<file path="config.mk">
export PLATFORM = asap7
export DESIGN_NAME = parity_frame_gen
export DESIGN_NICKNAME = d
export VERILOG_FILES = /design/src/rtl/parity_frame_gen.sv
export SDC_FILE = /design/constraint.sdc
export NUM_CORES = 1
export LEC_CHECK = 0
export BUFFER_PORTS_ARGS = -buffer_cell BUFx3_ASAP7_75t_R
export CORE_MARGIN = 2
export CORE_UTILIZATION = 56
export CORNER = TC
export DETAILED_ROUTE_END_ITERATION = 8
export PLACE_DENSITY = 0.84
export SETUP_SLACK_MARGIN = 5.0
export SLEW_MARGIN = 0
export SYNTH_ARGS = -nofsm -noshare
export SYNTH_HDL_FRONTEND = slang
export SYNTH_SLANG_ARGS = --single-unit
export TNS_END_PERCENT = 20
</file>
<file path="constraint.sdc">
# times in ps, capacitances in fF
create_clock -name clk -period 330 [get_ports clk]
set_input_delay 66 -clock clk [delete_from_list [all_inputs] [get_ports clk]]
set_output_delay 66 -clock clk [all_outputs]
set_load 2 [all_outputs]
</file>
<file path="src/rtl/parity_frame_gen.sv">
// rtl/parity_frame_gen.sv - serial parity framer with generate and check modes
//
// Groups qualified serial bits into frames of DATA_W bits. In generate mode a
// parity bit is produced per frame; in check mode the bit following each frame
// is compared with the computed parity and mismatches are counted.
//
// Ports:
//   clk          rising-edge clock
//   rst_n        asynchronous active-low reset
//   in_i         serial data / parity bit
//   in_valid_i   qualifies in_i this cycle
//   odd_i        0 = even, 1 = odd parity (sampled at first data bit)
//   check_i      0 = generate, 1 = check (sampled at first data bit)
//   err_clr_i    synchronous clear of err_cnt_o
//   parity_o     running mode-adjusted parity of the current frame
//   par_valid_o  one-cycle pulse: frame complete, par_out_o valid
//   par_out_o    frame parity (generate) / expected parity (check)
//   par_err_o    one-cycle pulse with par_valid_o on parity mismatch
//   err_cnt_o    saturating parity error count
//   busy_o       high while a frame is partially received
module parity_frame_gen #(
  parameter int DATA_W    = 8,
  parameter int ERR_CNT_W = 8
) (
  input  logic                 clk,
  input  logic                 rst_n,
  input  logic                 in_i,
  input  logic                 in_valid_i,
  input  logic                 odd_i,
  input  logic                 check_i,
  input  logic                 err_clr_i,
  output logic                 parity_o,
  output logic                 par_valid_o,
  output logic                 par_out_o,
  output logic                 par_err_o,
  output logic [ERR_CNT_W-1:0] err_cnt_o,
  output logic                 busy_o
);

  localparam int CNT_W = (DATA_W > 1) ? $clog2(DATA_W) : 1;
  localparam logic [CNT_W-1:0] LAST_BIT = CNT_W'(DATA_W - 1);

  localparam logic [0:0] S_DATA = 1'b0;
  localparam logic [0:0] S_PAR  = 1'b1;

  logic [0:0]           state_q, state_d;
  logic [CNT_W-1:0]     bit_cnt_q, bit_cnt_d;
  logic                 acc_q, acc_d;
  logic                 odd_q, odd_d;
  logic                 chk_q, chk_d;
  logic                 parity_q, parity_d;
  logic                 par_valid_q, par_valid_d;
  logic                 par_out_q, par_out_d;
  logic                 par_err_q, par_err_d;
  logic [ERR_CNT_W-1:0] err_cnt_q, err_cnt_d;
  logic                 busy_q, busy_d;
  logic                 err_inc;

  always_comb begin
    state_d     = state_q;
    bit_cnt_d   = bit_cnt_q;
    acc_d       = acc_q;
    odd_d       = odd_q;
    chk_d       = chk_q;
    par_out_d   = par_out_q;
    par_valid_d = 1'b0;
    par_err_d   = 1'b0;
    err_cnt_d   = err_cnt_q;
    err_inc     = 1'b0;

    if (in_valid_i) begin
      if (state_q == S_PAR) begin
        par_valid_d = 1'b1;
        par_err_d   = in_i ^ par_out_q;
        err_inc     = in_i ^ par_out_q;
        state_d     = S_DATA;
      end else begin
        // Mode is captured only on the first bit so mid-frame toggles are inert.
        if (bit_cnt_q == '0) begin
          odd_d = odd_i;
          chk_d = check_i;
          acc_d = in_i;
        end else begin
          acc_d = acc_q ^ in_i;
        end

        if (bit_cnt_q == LAST_BIT) begin
          par_out_d = acc_d ^ odd_d;
          bit_cnt_d = '0;
          if (chk_d) begin
            state_d = S_PAR;
          end else begin
            par_valid_d = 1'b1;
          end
        end else begin
          bit_cnt_d = bit_cnt_q + 1'b1;
        end
      end
    end

    // Clear has priority over a coincident error increment.
    if (err_clr_i) begin
      err_cnt_d = '0;
    end else if (err_inc && (err_cnt_q != '1)) begin
      err_cnt_d = err_cnt_q + 1'b1;
    end

    busy_d   = (state_d == S_PAR) || (bit_cnt_d != '0);
    parity_d = busy_d & (acc_d ^ odd_d);
  end

  always_ff @(posedge clk or negedge rst_n) begin
    if (!rst_n) begin
      state_q     <= S_DATA;
      bit_cnt_q   <= '0;
      acc_q       <= 1'b0;
      odd_q       <= 1'b0;
      chk_q       <= 1'b0;
      parity_q    <= 1'b0;
      par_valid_q <= 1'b0;
      par_out_q   <= 1'b0;
      par_err_q   <= 1'b0;
      err_cnt_q   <= '0;
      busy_q      <= 1'b0;
    end else begin
      state_q     <= state_d;
      bit_cnt_q   <= bit_cnt_d;
      acc_q       <= acc_d;
      odd_q       <= odd_d;
      chk_q       <= chk_d;
      parity_q    <= parity_d;
      par_valid_q <= par_valid_d;
      par_out_q   <= par_out_d;
      par_err_q   <= par_err_d;
      err_cnt_q   <= err_cnt_d;
      busy_q      <= busy_d;
    end
  end

  assign parity_o    = parity_q;
  assign par_valid_o = par_valid_q;
  assign par_out_o   = par_out_q;
  assign par_err_o   = par_err_q;
  assign err_cnt_o   = err_cnt_q;
  assign busy_o      = busy_q;

endmodule

</file>
==> results of run 1 <==
## sequential cells by signal, summed over array words and instances (netlist names)
signal,cells
chk_q,1
err_cnt_o,8
bit_cnt_q,3
odd_q,1
par_err_o,1
par_valid_o,1
parity_o,1
state_q,1
par_out_o,1
acc_q,1
busy_o,1
## worst paths after layout
kind | from | endpoint | slack (ps)
max in group asynchronous | rst_n | err_cnt_o[0] | 294
min in group clk | err_clr_i | err_cnt_o[7] | 27
hold reg to reg | err_cnt_o[7] | err_cnt_o[7] | 66
setup / recovery | err_cnt_o[0] | err_cnt_o[1] | 61
hold / removal | rst_n | chk_q | 17
setup reg to reg | err_cnt_o[0] | err_cnt_o[1] | 61
## per-stage QoR
stage / instance area [sq um] / hold slack (ps) / worst slack (ps) / utilization [%]
global route: 20.7 / 14.2 / 56.7 / 73.9
global placement: 20.5 / 66.6 / 56.8 / 73.2
floorplan: 18.1 / 44.8 / 76.9 / -
detailed placement: 20.5 / 68.0 / 54.4 / 73.2
finish: 20.7 / 16.8 / 60.8 / 73.9
CTS: 20.7 / 16.2 / 61.6 / 73.9
## area by class of cell
type	instances	area, sq um	share of cell area [%]
clock buffer	3	0.219	1.06
inverter	22	0.991	4.79
multi-input combinational	72	8.16	39.5
sequential	20	7.58	36.6
tap	38	1.11	5.36
tie	20	0.875	4.23
timing repair buffer	20	1.75	8.46
## per-layer routing
layer  up-vias  track usage (%)
M7           -                0
M6           0                0
M5           0             1.42
M4          18             1.27
M3          66             8.65
M2         659             8.87
M1         468                -
## cell families (layout without fill, tap and decap cells)
family,count (synthesis),count (layout)
AO/OA/AOI/OAI,23,23
XOR/XNOR,5,5
buffers and inverters,29,45
flip-flops,20,20
other,1,20
AND/OR/NAND/NOR,44,44
## power groups by stage
stage / clock network (uW) / registers, uW / logic [uW]
2_1_floorplan: 0 / 93.6 / 121
3_3_place_gp: 0 / 114 / 111
3_5_place_dp: 0 / 115 / 113
4_1_cts: 30.0 / 113 / 113
5_1_grt: 32.9 / 115 / 118
6_report: 29.5 / 113 / 112
## placed cells by master, fill, tap and decap left out
cell / n
BUFx2: 3
AND4x1: 1
TIEHIx1: 20
AND5x1: 3
OR3x1: 9
NAND3x1: 2
INVx1: 21
OR2x2: 1
NOR3x1: 1
AOI21x1: 3
AND3x1: 6
AO31x2: 3
OR5x2: 1
OR5x1: 2
OAI21x1: 6
OA211x2: 1
AOI221x1: 1
BUFx3: 20
AO22x1: 1
XNOR2x2: 1
AO21x1: 5
OR4x1: 4
OA21x2: 2
OR4x2: 3
AO21x2: 1
XOR2x2: 4
INVx3: 1
AND2x2: 3
DFFASRHQNx1: 20
NOR2x1: 5
NAND2x1: 3
==> metrics.md, run 1 <==
| Metric | Value |
|---|---|
| Maximum vdd drop | 8.14 mV |
| Mapped Avg Cell Area | 0.142 sq um |
| Fin. Hold Viols | 0 |
| Crit share post-route | 81.6% |
| Combinational cell fraction of total power | 44.0% |
| Syn Std Cell Area | 17.3 sq um |
| Startpoint class of the critical path | flip-flop |
| Area Overhead vs Synth | 19.5% |
| Final Wtd Congestion | 0.511 |
| Crit. End Element | flip-flop |
| Hold Crit Class | input port to asynchronous set/reset pin |
| Max cap viols | 0 |
| Xor and xnor fraction of the mapped netlist area | 4.63% |
| Post-synthesis compound-gate area fraction | 17.0% |
| PortBufs | 19 |
| Worst skew pair latency | 45 ps |
| Die area | 91.4 sq um |
| Setup skew after layout | 4.01 ps |
| Clock power share | 11.6% |
| Drt total wl | 297 um |
| Largest family of logic cells by synthesized area | simple AND/OR/NAND/NOR gates |
| DR iter-0 viols | 7 |
| Yosys top cell area share | 43.8% |
| Worst path depth | 4 |
| Max Root-Sink Buffers | 2 |
| Rel. slew slack | 66.2% |
| Die W | 9.56 um |
| Number of remaining DRC errors | 0 |
| Ys Warns | 1 |
| Distinct cells, synth | 31 |
| Top post-synthesis cells by count | 21 x INVx1, 20 x DFFASRHQNx1, 9 x OR3x1 |
| Post-Synthesis Cells | 122 |
| Seq cells post-synth | 20 |
| Pwr Total | 255 uW |
| Largest stage delay on the critical path | 83 ps |
| Fraction of layout cells with a size suffix above 1 | 28.0% |
| Post-CTS Hold Buffers | 0 |
| Std cell rows | 19 |
| Power Density | 12300 nW/um^2 |
| Internal power | 156 uW |
| Post-CTS sizing | 0 |
| Placed insts | 192 |
| Cells along the critical path | OR5x1, OR4x2, AND5x1, AO21x2 |
| Initial core utilization | 61.9% |
| Synth top area cells | DFFASRHQNx1 44%, INVx1 5.3%, OR3x1 4.5% |
| Final worst path period need | 269 ps |
| Diodes inserted | 0 |
| Slowest stage cell, crit path | DFFASRHQNx1 |
| Sinks on Clock Net | 20 |
| Global-route wire length before repair | 494 um |
| Asr flop ratio synth | 100% |
| Cell with the most instances after synthesis | INVx1 |
| Gr usage total | 4.18% |
| Worst-Margin Slew | 108 ps |
| Setup bufs post-CTS | 0 |
| Net Switching | 98.4 uW |
| Net Sw Frac | 38.6% |
| CTS Buf Count | 3 |
| Final setup fails | 0 |
| Wire length on M2 | 108 um |
| Area share of fa/ha/maj cells after synthesis | 0% |
| RSZ-0062 raised after global routing | false |
| CTS tree | built |
| CORE AREA | 28.0 sq um |
| Crit Path Max Fanout | 6 |
| Clock Pin Slew Worst Setup and Hold Paths | 32 ps |
| Total negative slack | 0 ps |
| Die H | 9.56 um |
| FILL cells | 160 |
| Largest net degree at the start of global routing | 21 |
| Slew Limit Fails | 0 |
| Gr ovfl total | 0 |
| M4 wire len | 23 um |
| Wire length on M3 | 154 um |
| Worst Path Arrival | 313 ps |
| Fraction of power consumed by sequential logic | 44.4% |
| Outcome | finished, final reports clean |
| Top routing layer in use | M5 |
| Buf+Inv Stages, Crit Path | 0 |
| WS Path Type | flip-flop to flip-flop |
| Fmax | 3710 MHz |
| Drt wl/cell | 1.52 um |
| Leak | 0.0142 uW |
| Post-synthesis simple-gate area fraction | 25.5% |
| Req. time, crit path | 374 ps |
| Non-filler cells in the finished layout | 195 |
| Share of the yosys chip area belonging to registers | 43.8% |
| Nets | 166 |
| Cell family with most CP delay | simple AND/OR/NAND/NOR gates |
| # IOs | 20 |
| H-tree depth | 1 |
| Post-DRT Antenna Nets | 0 |
| Vias in the first global route | 1121 |
| Synth area leader | DFFASRHQNx1 |
| Worst reg2reg path depth | 4 |
| Root Buffer | BUFx2 |
| Via count | 1211 |
| DR pass1 iterations | 2 |
| Synth Flop Type | DFFASRHQNx1 |
| Dpl hpwl | 244 um |
| Vias per cell | 6.21 |
Power figures use the tool's default switching activity.
==> run 2: changes to the inputs <==
--- a/config.mk
+++ b/config.mk
@@ -7,10 +7,10 @@
 export LEC_CHECK = 0
 export BUFFER_PORTS_ARGS = -buffer_cell BUFx3_ASAP7_75t_R
 export CORE_MARGIN = 2
-export CORE_UTILIZATION = 56
+export CORE_UTILIZATION = 51
 export CORNER = TC
 export DETAILED_ROUTE_END_ITERATION = 8
-export PLACE_DENSITY = 0.84
+export PLACE_DENSITY = 0.81
 export SETUP_SLACK_MARGIN = 5.0
 export SLEW_MARGIN = 0
 export SYNTH_ARGS = -nofsm -noshare
==> constraint.sdc (replaced) <==
# times in ps, capacitances in fF
create_clock -name clk -period 238 [get_ports clk]
set_input_delay 47.6 -clock clk [delete_from_list [all_inputs] [get_ports clk]]
set_output_delay 47.6 -clock clk [all_outputs]
set_load 2 [all_outputs]
==> run 2 against run 1 <==
Effect of this change: the run now ends with setup timing unresolved; critical path depth did not move; highest routed layer unchanged; hold slack got worse by 7.7 ps; register-to-register slack got worse by 65 ps; sequential cell count did not move; global-route usage rose by 0.065 points; via count rose by 6.4%; largest power group is now combinational logic.
==> metrics.md, run 2 (synthesized netlist as in run 1, its figures left out) <==
| Metric | Value |
|---|---|
| Die area | 96.5 sq um (+5.6%) |
| Fraction of power consumed by sequential logic | 36.5% (-7.9 points) |
| Initial core utilization | 56.0% (-5.9 points) |
| Number of remaining DRC errors | 0 (unchanged) |
| Dpl hpwl | 273 um (+12%) |
| Setup skew after layout | 4.37 ps (+0.360 ps) |
| Drt wl/cell | 1.56 um (+2.3%) |
| Area of the multi-input gates | 8.18 sq um (+0.18%) |
| # IOs | 20 (unchanged) |
| PortBufs | 19 (unchanged) |
| FILL cells | 174 (+8.8%) |
| Gr ovfl total | 0 (unchanged) |
| Area Overhead vs Synth | 29.8% |
| CTS Buf Count | 3 (unchanged) |
| Most common cell after layout, fill and taps aside | BUFx3 |
| Die H | 9.83 um (+2.8%) |
| Maximum vdd drop | 8.57 mV (+5.3%) |
| Hold EP | err_cnt_o[7] |
| Fmax | 4130 MHz (+11%) |
| Hold path startpoint | err_clr_i |
| CORE AREA | 30.9 sq um (+10%) |
| R2r setup slk | -4 ps (-65 ps) |
| Sequential cell area | 7.58 sq um (unchanged) |
| Crit Path Max Fanout | 5 (-1) |
| Hold path depth | 2 |
| CTS tree | built |
| Std cell rows | 20 (+1) |
| Leak | 0.0174 uW (+23%) |
| Fraction of layout cells with a size suffix above 1 | 37.1% (+9.1 points) |
| Fin. Hold Viols | 0 (unchanged) |
| Req. time, crit path | 282 ps (-91 ps) |
| Crit. End Element | flip-flop |
| Vias per cell | 6.00 (-3.5%) |
| Final Wtd Congestion | 0.531 (+3.9%) |
| RR Startpoint | err_cnt_o[2] |
| Clock power share | 10.5% (-1.1 points) |
| Final worst path period need | 242 ps (-27.1 ps) |
| Outcome | finished with violations |
| Startpoint class of the critical path | flip-flop |
| Clock Pin Slew Worst Setup and Hold Paths | 29 ps (-2 ps) |
| Worst-Margin Slew | 79.2 ps (-29.1 ps) |
| GR M4 Demand/Resource | 1.36% (+0.093 points) |
| Net Switching | 145 uW (+47%) |
| Max cap viols | 0 (unchanged) |
| Pwr Total | 386 uW (+52%) |
| Nets | 184 (+11%) |
| DR iter-0 viols | 14 (+7) |
| Fin area | 22.5 sq um (+8.6%) |
| Worst Path Arrival | 287 ps (-26 ps) |
| Worst Setup Slack, final | -4.10 ps (-64.9 ps) |
| GR Util M2 | 9.21% (+0.34 points) |
| RSZ-0062 raised after global routing | true |
| Sinks on Clock Net | 20 (unchanged) |
| Worst skew pair latency | 45 ps (about the same) |
| Internal power | 242 uW (+55%) |
| Post-DP Area | 21.8 sq um (+6.3%) |
| Vias in the first global route | 1164 (+3.8%) |
| Power Density | 17200 nW/um^2 (+40%) |
| M3 Use GR | 8.46% (-0.19 points) |
| Net Sw Frac | 37.4% (-1.2 points) |
| Gr usage total | 4.25% (+0.065 points) |
| WS Path Type | flip-flop to flip-flop |
| Failing checks | setup timing |
| Grt peak-use layer | M2 |
| Largest net degree at the start of global routing | 21 (unchanged) |
| Hold Crit Class | input port to flip-flop |
| Root Buffer | BUFx2 |
| Worst reg2reg path depth | 4 (unchanged) |
| Crit share post-route | 102% (+20 points) |
| DR pass1 iterations | 3 (+1) |
| Most frequent cells in the layout | 35 x BUFx3, 20 x DFFASRHQNx1, 20 x TIEHIx1 |
| Global-route wire length before repair | 539 um (+9.1%) |
| Max reg flops | 8 (unchanged) |
| Via count | 1289 (+6.4%) |
| Final setup fails | 3 (+3) |
| Worst R2R End | err_cnt_o[1] |
| Combinational cell fraction of total power | 53.0% (+9.0 points) |
| Drt total wl | 335 um (+13%) |
| Post-DRT Antenna Nets | 0 (unchanged) |
| H-tree depth | 1 (unchanged) |
| Slew Limit Fails | 0 (unchanged) |
| Die W | 9.83 um (+2.8%) |
| Diodes inserted | 0 (unchanged) |
| Max Root-Sink Buffers | 2 (unchanged) |
| Rel. slew slack | 75.3% (+9.1 points) |
## run 2: cell types whose count changed in the layout (fill, tap and decap cells not counted)
cell    delta
BUFx2      +1
OR3x2      +1
BUFx3     +15
BUFx6f     +2
OR3x1      -1
INVx1      -2
INVx2      +2
## run 2: per-stage QoR
| step | hold WS (ps) | std cells | utilization, % | setup TNS (ps) | worst slack [ps] |
|---|---|---|---|---|---|
| 3_3_place_gp | 53.5 | 208 | 70.4 | 0 | 1.53 |
| 4_1_cts | 8.13 | 215 | 72.2 | -3.68 | -2.33 |
| 5_1_grt | 5.03 | 215 | 72.7 | -19.8 | -7.83 |
| 3_5_place_dp | 53.6 | 208 | 70.4 | -3.67 | -3.67 |
| 2_1_floorplan | 26.4 | 141 | - | -19.4 | -10.4 |
| 6_report | 9.10 | 215 | 72.7 | -7.78 | -4.10 |
## run 2: power groups by stage
| stage | Clock (uW) | Sequential, uW | Combinational (uW) |
|---|---|---|---|
| finish | 40.5 | 141 | 205 |
| global placement | 0 | 143 | 191 |
| CTS | 41.4 | 141 | 199 |
| floorplan | 0 | 130 | 168 |
| detailed placement | 0 | 144 | 194 |
| global route | 44.8 | 143 | 214 |
## run 2: worst max-delay path by stage
stage                  from      endpoint  cells past startpoint
2_1_floorplan  err_cnt_o[1]  err_cnt_o[1]                      4
3_3_place_gp           in_i  err_cnt_o[1]                      6
3_5_place_dp   err_cnt_o[2]  err_cnt_o[1]                      4
4_1_cts        err_cnt_o[1]  err_cnt_o[1]                      4
5_1_grt        err_cnt_o[2]  err_cnt_o[1]                      4
6_report       err_cnt_o[2]  err_cnt_o[1]                      4
## run 2: cell type report
type | instances | share of cell area [%]
tap | 40 | 5.19
multi-input combinational | 72 | 36.4
inverter | 22 | 4.54
tie | 20 | 3.89
clock buffer | 3 | 0.973
sequential | 20 | 33.7
timing repair buffer | 38 | 15.2
## run 2: metal layers
metal	wire length [um]	vias to the layer above
M2	116	686
M4	29	16
M1	-	504
M3	175	83
M7	0	-
M5	15	0
M6	0	0
## run 2: critical path, stage by stage, from the launching register on
cell and delay, ps:
DFFASRHQNx1 66, OR5x1 63, OR4x2 61, AND5x1 28, AO21x2 25
## run 2: timing repair
| action | in CTS | in global routing |
|---|---|---|
| pin swaps | 5 | 3 |
| setup buffers | 3 | 0 |
| hold buffers | 1 | 0 |
| resized for setup | 1 | 5 |
| setup endpoints to repair | 7 | 10 |
| endpoints found under the hold margin | 16 | 0 |
==> run 3: changes to the inputs <==
--- a/config.mk
+++ b/config.mk
@@ -5,12 +5,13 @@
 export SDC_FILE = /design/constraint.sdc
 export NUM_CORES = 1
 export LEC_CHECK = 0
+export ABC_AREA = 1
 export BUFFER_PORTS_ARGS = -buffer_cell BUFx3_ASAP7_75t_R
 export CORE_MARGIN = 2
 export CORE_UTILIZATION = 51
 export CORNER = TC
 export DETAILED_ROUTE_END_ITERATION = 8
-export PLACE_DENSITY = 0.81
+export PLACE_DENSITY = 0.8
 export SETUP_SLACK_MARGIN = 5.0
 export SLEW_MARGIN = 0
 export SYNTH_ARGS = -nofsm -noshare
==> run 3 against run 2 <==
Effect of this change: the run still ends with setup timing unresolved; cell count increased by 6.0%; maximum frequency grew 0.75%; synthesized area up 7.2%; sequential cell count stayed put; non-clock buffer count down 4; register-to-register slack better by 2 ps; largest cell class unchanged.
==> metrics.md, run 3 <==
| Metric | Value |
|---|---|
| Outcome | finished with violations |
| Failing checks | setup timing |
| WS Path Type | flip-flop to flip-flop |
| # IOs | 20 (unchanged) |
| Cell with the most instances after synthesis | INVx1 |
| Hold path depth | 2 (unchanged) |
| Die area | 101 sq um (+4.3%) |
| Yosys top cell area share | 40.8% (-3.0 points) |
| RR Startpoint | state_q |
| Combinational cell fraction of total power | 56.7% (+3.7 points) |
| Hold Crit Class | input port to flip-flop |
| Setup WS pre-CTS | -0.0384 ps (+3.63 ps) |
| Area share of fa/ha/maj cells after synthesis | 0% (unchanged) |
| Asr flop ratio synth | 100% (unchanged) |
| Crit Path Max Fanout | 4 (-1) |
| Leak | 0.0180 uW (+3.4%) |
| Crit. End Element | flip-flop |
| Std cell rows | 21 (+5.0%) |
| Net Switching | 203 uW (+41%) |
| CTS Buf Count | 3 (unchanged) |
| Most frequent cells in the layout | 31 x BUFx3, 20 x INVx1, 20 x DFFASRHQNx1, 20 x TIEHIx1, 14 x NAND2x1 |
| Fmax | 4160 MHz (+0.75%) |
| Most common cell after layout, fill and taps aside | BUFx3 |
| Global-route wire length before repair | 544 um (+0.93%) |
| Vias in the first global route | 1143 (-1.8%) |
| Number of remaining DRC errors | 0 (unchanged) |
| Fin. Hold Viols | 0 (unchanged) |
| Net Sw Frac | 45.3% (+7.9 points) |
| Power Density | 18900 nW/um^2 (+9.6%) |
| Wire length on M2 | 113 um (-2.6%) |
| Startpoint class of the critical path | flip-flop |
| Worst Setup Slack, final | -2.29 ps (+1.81 ps) |
| Final setup fails | 1 (-2) |
| Share of the yosys chip area belonging to registers | 40.8% (-3.0 points) |
| Post-DRT Antenna Nets | 0 (unchanged) |
| Post-synthesis simple-gate area fraction | 26.5% (+0.95 points) |
| Synth area leader | DFFASRHQNx1 |
| Worst-Margin Slew | 63.0 ps (-16.1 ps) |
| Die H | 10.0 um (+2.1%) |
| Mapped Avg Cell Area | 0.142 sq um (-0.12%) |
| Via count | 1217 (-5.6%) |
| Final worst path period need | 240 ps (-1.81 ps) |
| M4 wire len | 36 um (+24%) |
| Internal power | 245 uW (+1.4%) |
| Gr usage total | 4.29% (+0.040 points) |
| Xor and xnor fraction of the mapped netlist area | 6.05% (+1.4 points) |
| Final Wtd Congestion | 0.499 (-6.0%) |
| Worst reg2reg path depth | 7 (+3) |
| Maximum vdd drop | 4.55 mV (-47%) |
| Top routing layer in use | M5 |
| Wire length on M3 | 171 um (-2.3%) |
| Die W | 10.0 um (+2.1%) |
| Vias per cell | 5.34 (-11%) |
| Initial core utilization | 55.1% (-0.88 points) |
| Post-synthesis compound-gate area fraction | 17.6% (+0.58 points) |
| Syn Std Cell Area | 18.6 sq um (+7.2%) |
| Post-Route Utilization | 70.6% (-2.0 points) |
| Top post-synthesis cells by count | 22 x INVx1, 20 x DFFASRHQNx1, 14 x NAND2x1 |
| Worst skew pair latency | 49 ps (+4 ps) |
| Clock Pin Slew Worst Setup and Hold Paths | 39 ps (+9 ps) |
| WHS | 8.06 ps (-1.04 ps) |
| Worst Path Arrival | 272 ps (-15 ps) |
| DR iter-0 viols | 19 (+5) |
| H-tree depth | 1 (unchanged) |
| Fraction of power consumed by sequential logic | 32.5% (-4.0 points) |
| Diodes inserted | 0 (unchanged) |
| Crit share post-route | 101% (-0.76 points) |
| Fraction of layout cells with a size suffix above 1 | 40.3% (+3.2 points) |
| Setup skew after layout | 5.25 ps (+0.872 ps) |
| DR pass1 iterations | 2 (-1) |
| Max Root-Sink Buffers | 2 (unchanged) |
| Ys Warns | 1 (unchanged) |
| Max reg flops | 8 (unchanged) |
| Nets | 194 (+5.4%) |
| Seq cells post-synth | 20 (unchanged) |
| CORE AREA | 33.7 sq um (+9.0%) |
| Root Buffer | BUFx2 |
| CTS tree | built |
| Worst R2R End | parity_o |
| RSZ-0062 raised after global routing | true |
| Largest family of logic cells by synthesized area | simple AND/OR/NAND/NOR gates |
| Post-Synthesis Cells | 131 (+7.4%) |
| Rel. slew slack | 80.3% (+5.0 points) |
| Area Overhead vs Synth | 28.2% |
| Dpl hpwl | 285 um (+4.3%) |
| Crit. Startpoint | state_q |
| Gr ovfl total | 0 (unchanged) |
| Clock power share | 10.7% (+0.2 points) |
| Sinks on Clock Net | 20 (unchanged) |
| Largest net degree at the start of global routing | 21 (unchanged) |
| R2r setup slk | -2 ps (+2 ps) |
| Synth Flop Type | DFFASRHQNx1 |
| Distinct cells, synth | 24 (-23%) |
| Drt wl/cell | 1.49 um (-4.6%) |
| Drt total wl | 339 um (+1.2%) |
| Req. time, crit path | 269 ps (-13 ps) |
| PortBufs | 19 (unchanged) |
| Slew Limit Fails | 0 (unchanged) |
| Synth top area cells | DFFASRHQNx1 41%, AOI21x1 6.9%, OAI21x1 6.9% |
| Crit path to | parity_o |
| Max cap viols | 0 (unchanged) |
run 3: cell count changes after synthesis, moves of 5 or more:
cell     delta
OR3x1       -9
AND3x1      -6
OAI21x1     +5
BUFx2       -5
NAND2x2     +5
NOR2x1      +6
NOR2x2      +5
AOI21x1     +8
INVx2       +5
NAND2x1    +11
run 3: worst max-delay path, cell delays in order, from the launching register on:
cell and delay, ps:
DFFASRHQNx1 87, NAND2x2 29, INVx4 11, NAND2x2 18, XOR2x2 34, NAND2x2 13
NOR2x2 14, AOI21x1 14
run 3: how the worst min path moves through the flow:
stage / startpoint / end
2_1_floorplan: rst_n / acc_q
3_3_place_gp: rst_n / chk_q
3_5_place_dp: rst_n / chk_q
4_1_cts: err_clr_i / err_cnt_o[7]
5_1_grt: err_clr_i / err_cnt_o[7]
6_report: err_clr_i / err_cnt_o[3]
run 3: stage by stage:
stage	total power (uW)	instances	TNS, ps	instance area, sq um
floorplan	345	150	-19.2	19.4
global placement	396	221	0	23.1
detailed placement	401	221	-0.0384	23.1
CTS	449	226	-3.81	23.6
global route	467	228	-22.1	23.8
finish	449	228	-2.29	23.8
run 3: power by group through the flow:
| stage | registers [uW] | clock network (uW) | logic [uW] |
|---|---|---|---|
| 6_report | 146 | 48.2 | 254 |
| 5_1_grt | 148 | 52.3 | 267 |
| 4_1_cts | 146 | 48.7 | 254 |
| 3_5_place_dp | 149 | 0 | 251 |
| 3_3_place_gp | 148 | 0 | 248 |
| 2_1_floorplan | 146 | 0 | 199 |
run 3: metal layers:
metal	GRT usage [%]	up-vias
M7	0	-
M6	0	0
M5	2.00	0
M4	1.70	14
M3	8.69	70
M2	8.52	651
M1	-	482
run 3: repair_timing:
item | 4_1_cts | 5_1_grt
setup buffers | 0 | 2
hold endpoints to repair | 20 | 0
setup endpoints to repair | 6 | 10
hold buffers | 1 | 0
pin swaps | 2 | 1
resized for setup | 3 | 1
run 3: kinds of logic (layout without fill, tap and decap cells):
group,after synthesis,in the layout
XOR/XNOR,7,7
flip-flops,20,20
AO/OA/AOI/OAI,28,28
other,1,20
buffers and inverters,31,67
AND/OR/NAND/NOR,44,44
run 3: final cells by class:
| cell class | instances | area [sq um] |
|---|---|---|
| inverter | 29 | 1.44 |
| sequential | 20 | 7.58 |
| clock inverter | 1 | 0.0729 |
| timing repair buffer | 34 | 3.08 |
| clock buffer | 3 | 0.219 |
| tie | 20 | 0.875 |
| multi-input combinational | 79 | 9.30 |
| tap | 42 | 1.22 |
| fill | 191 | 9.89 |
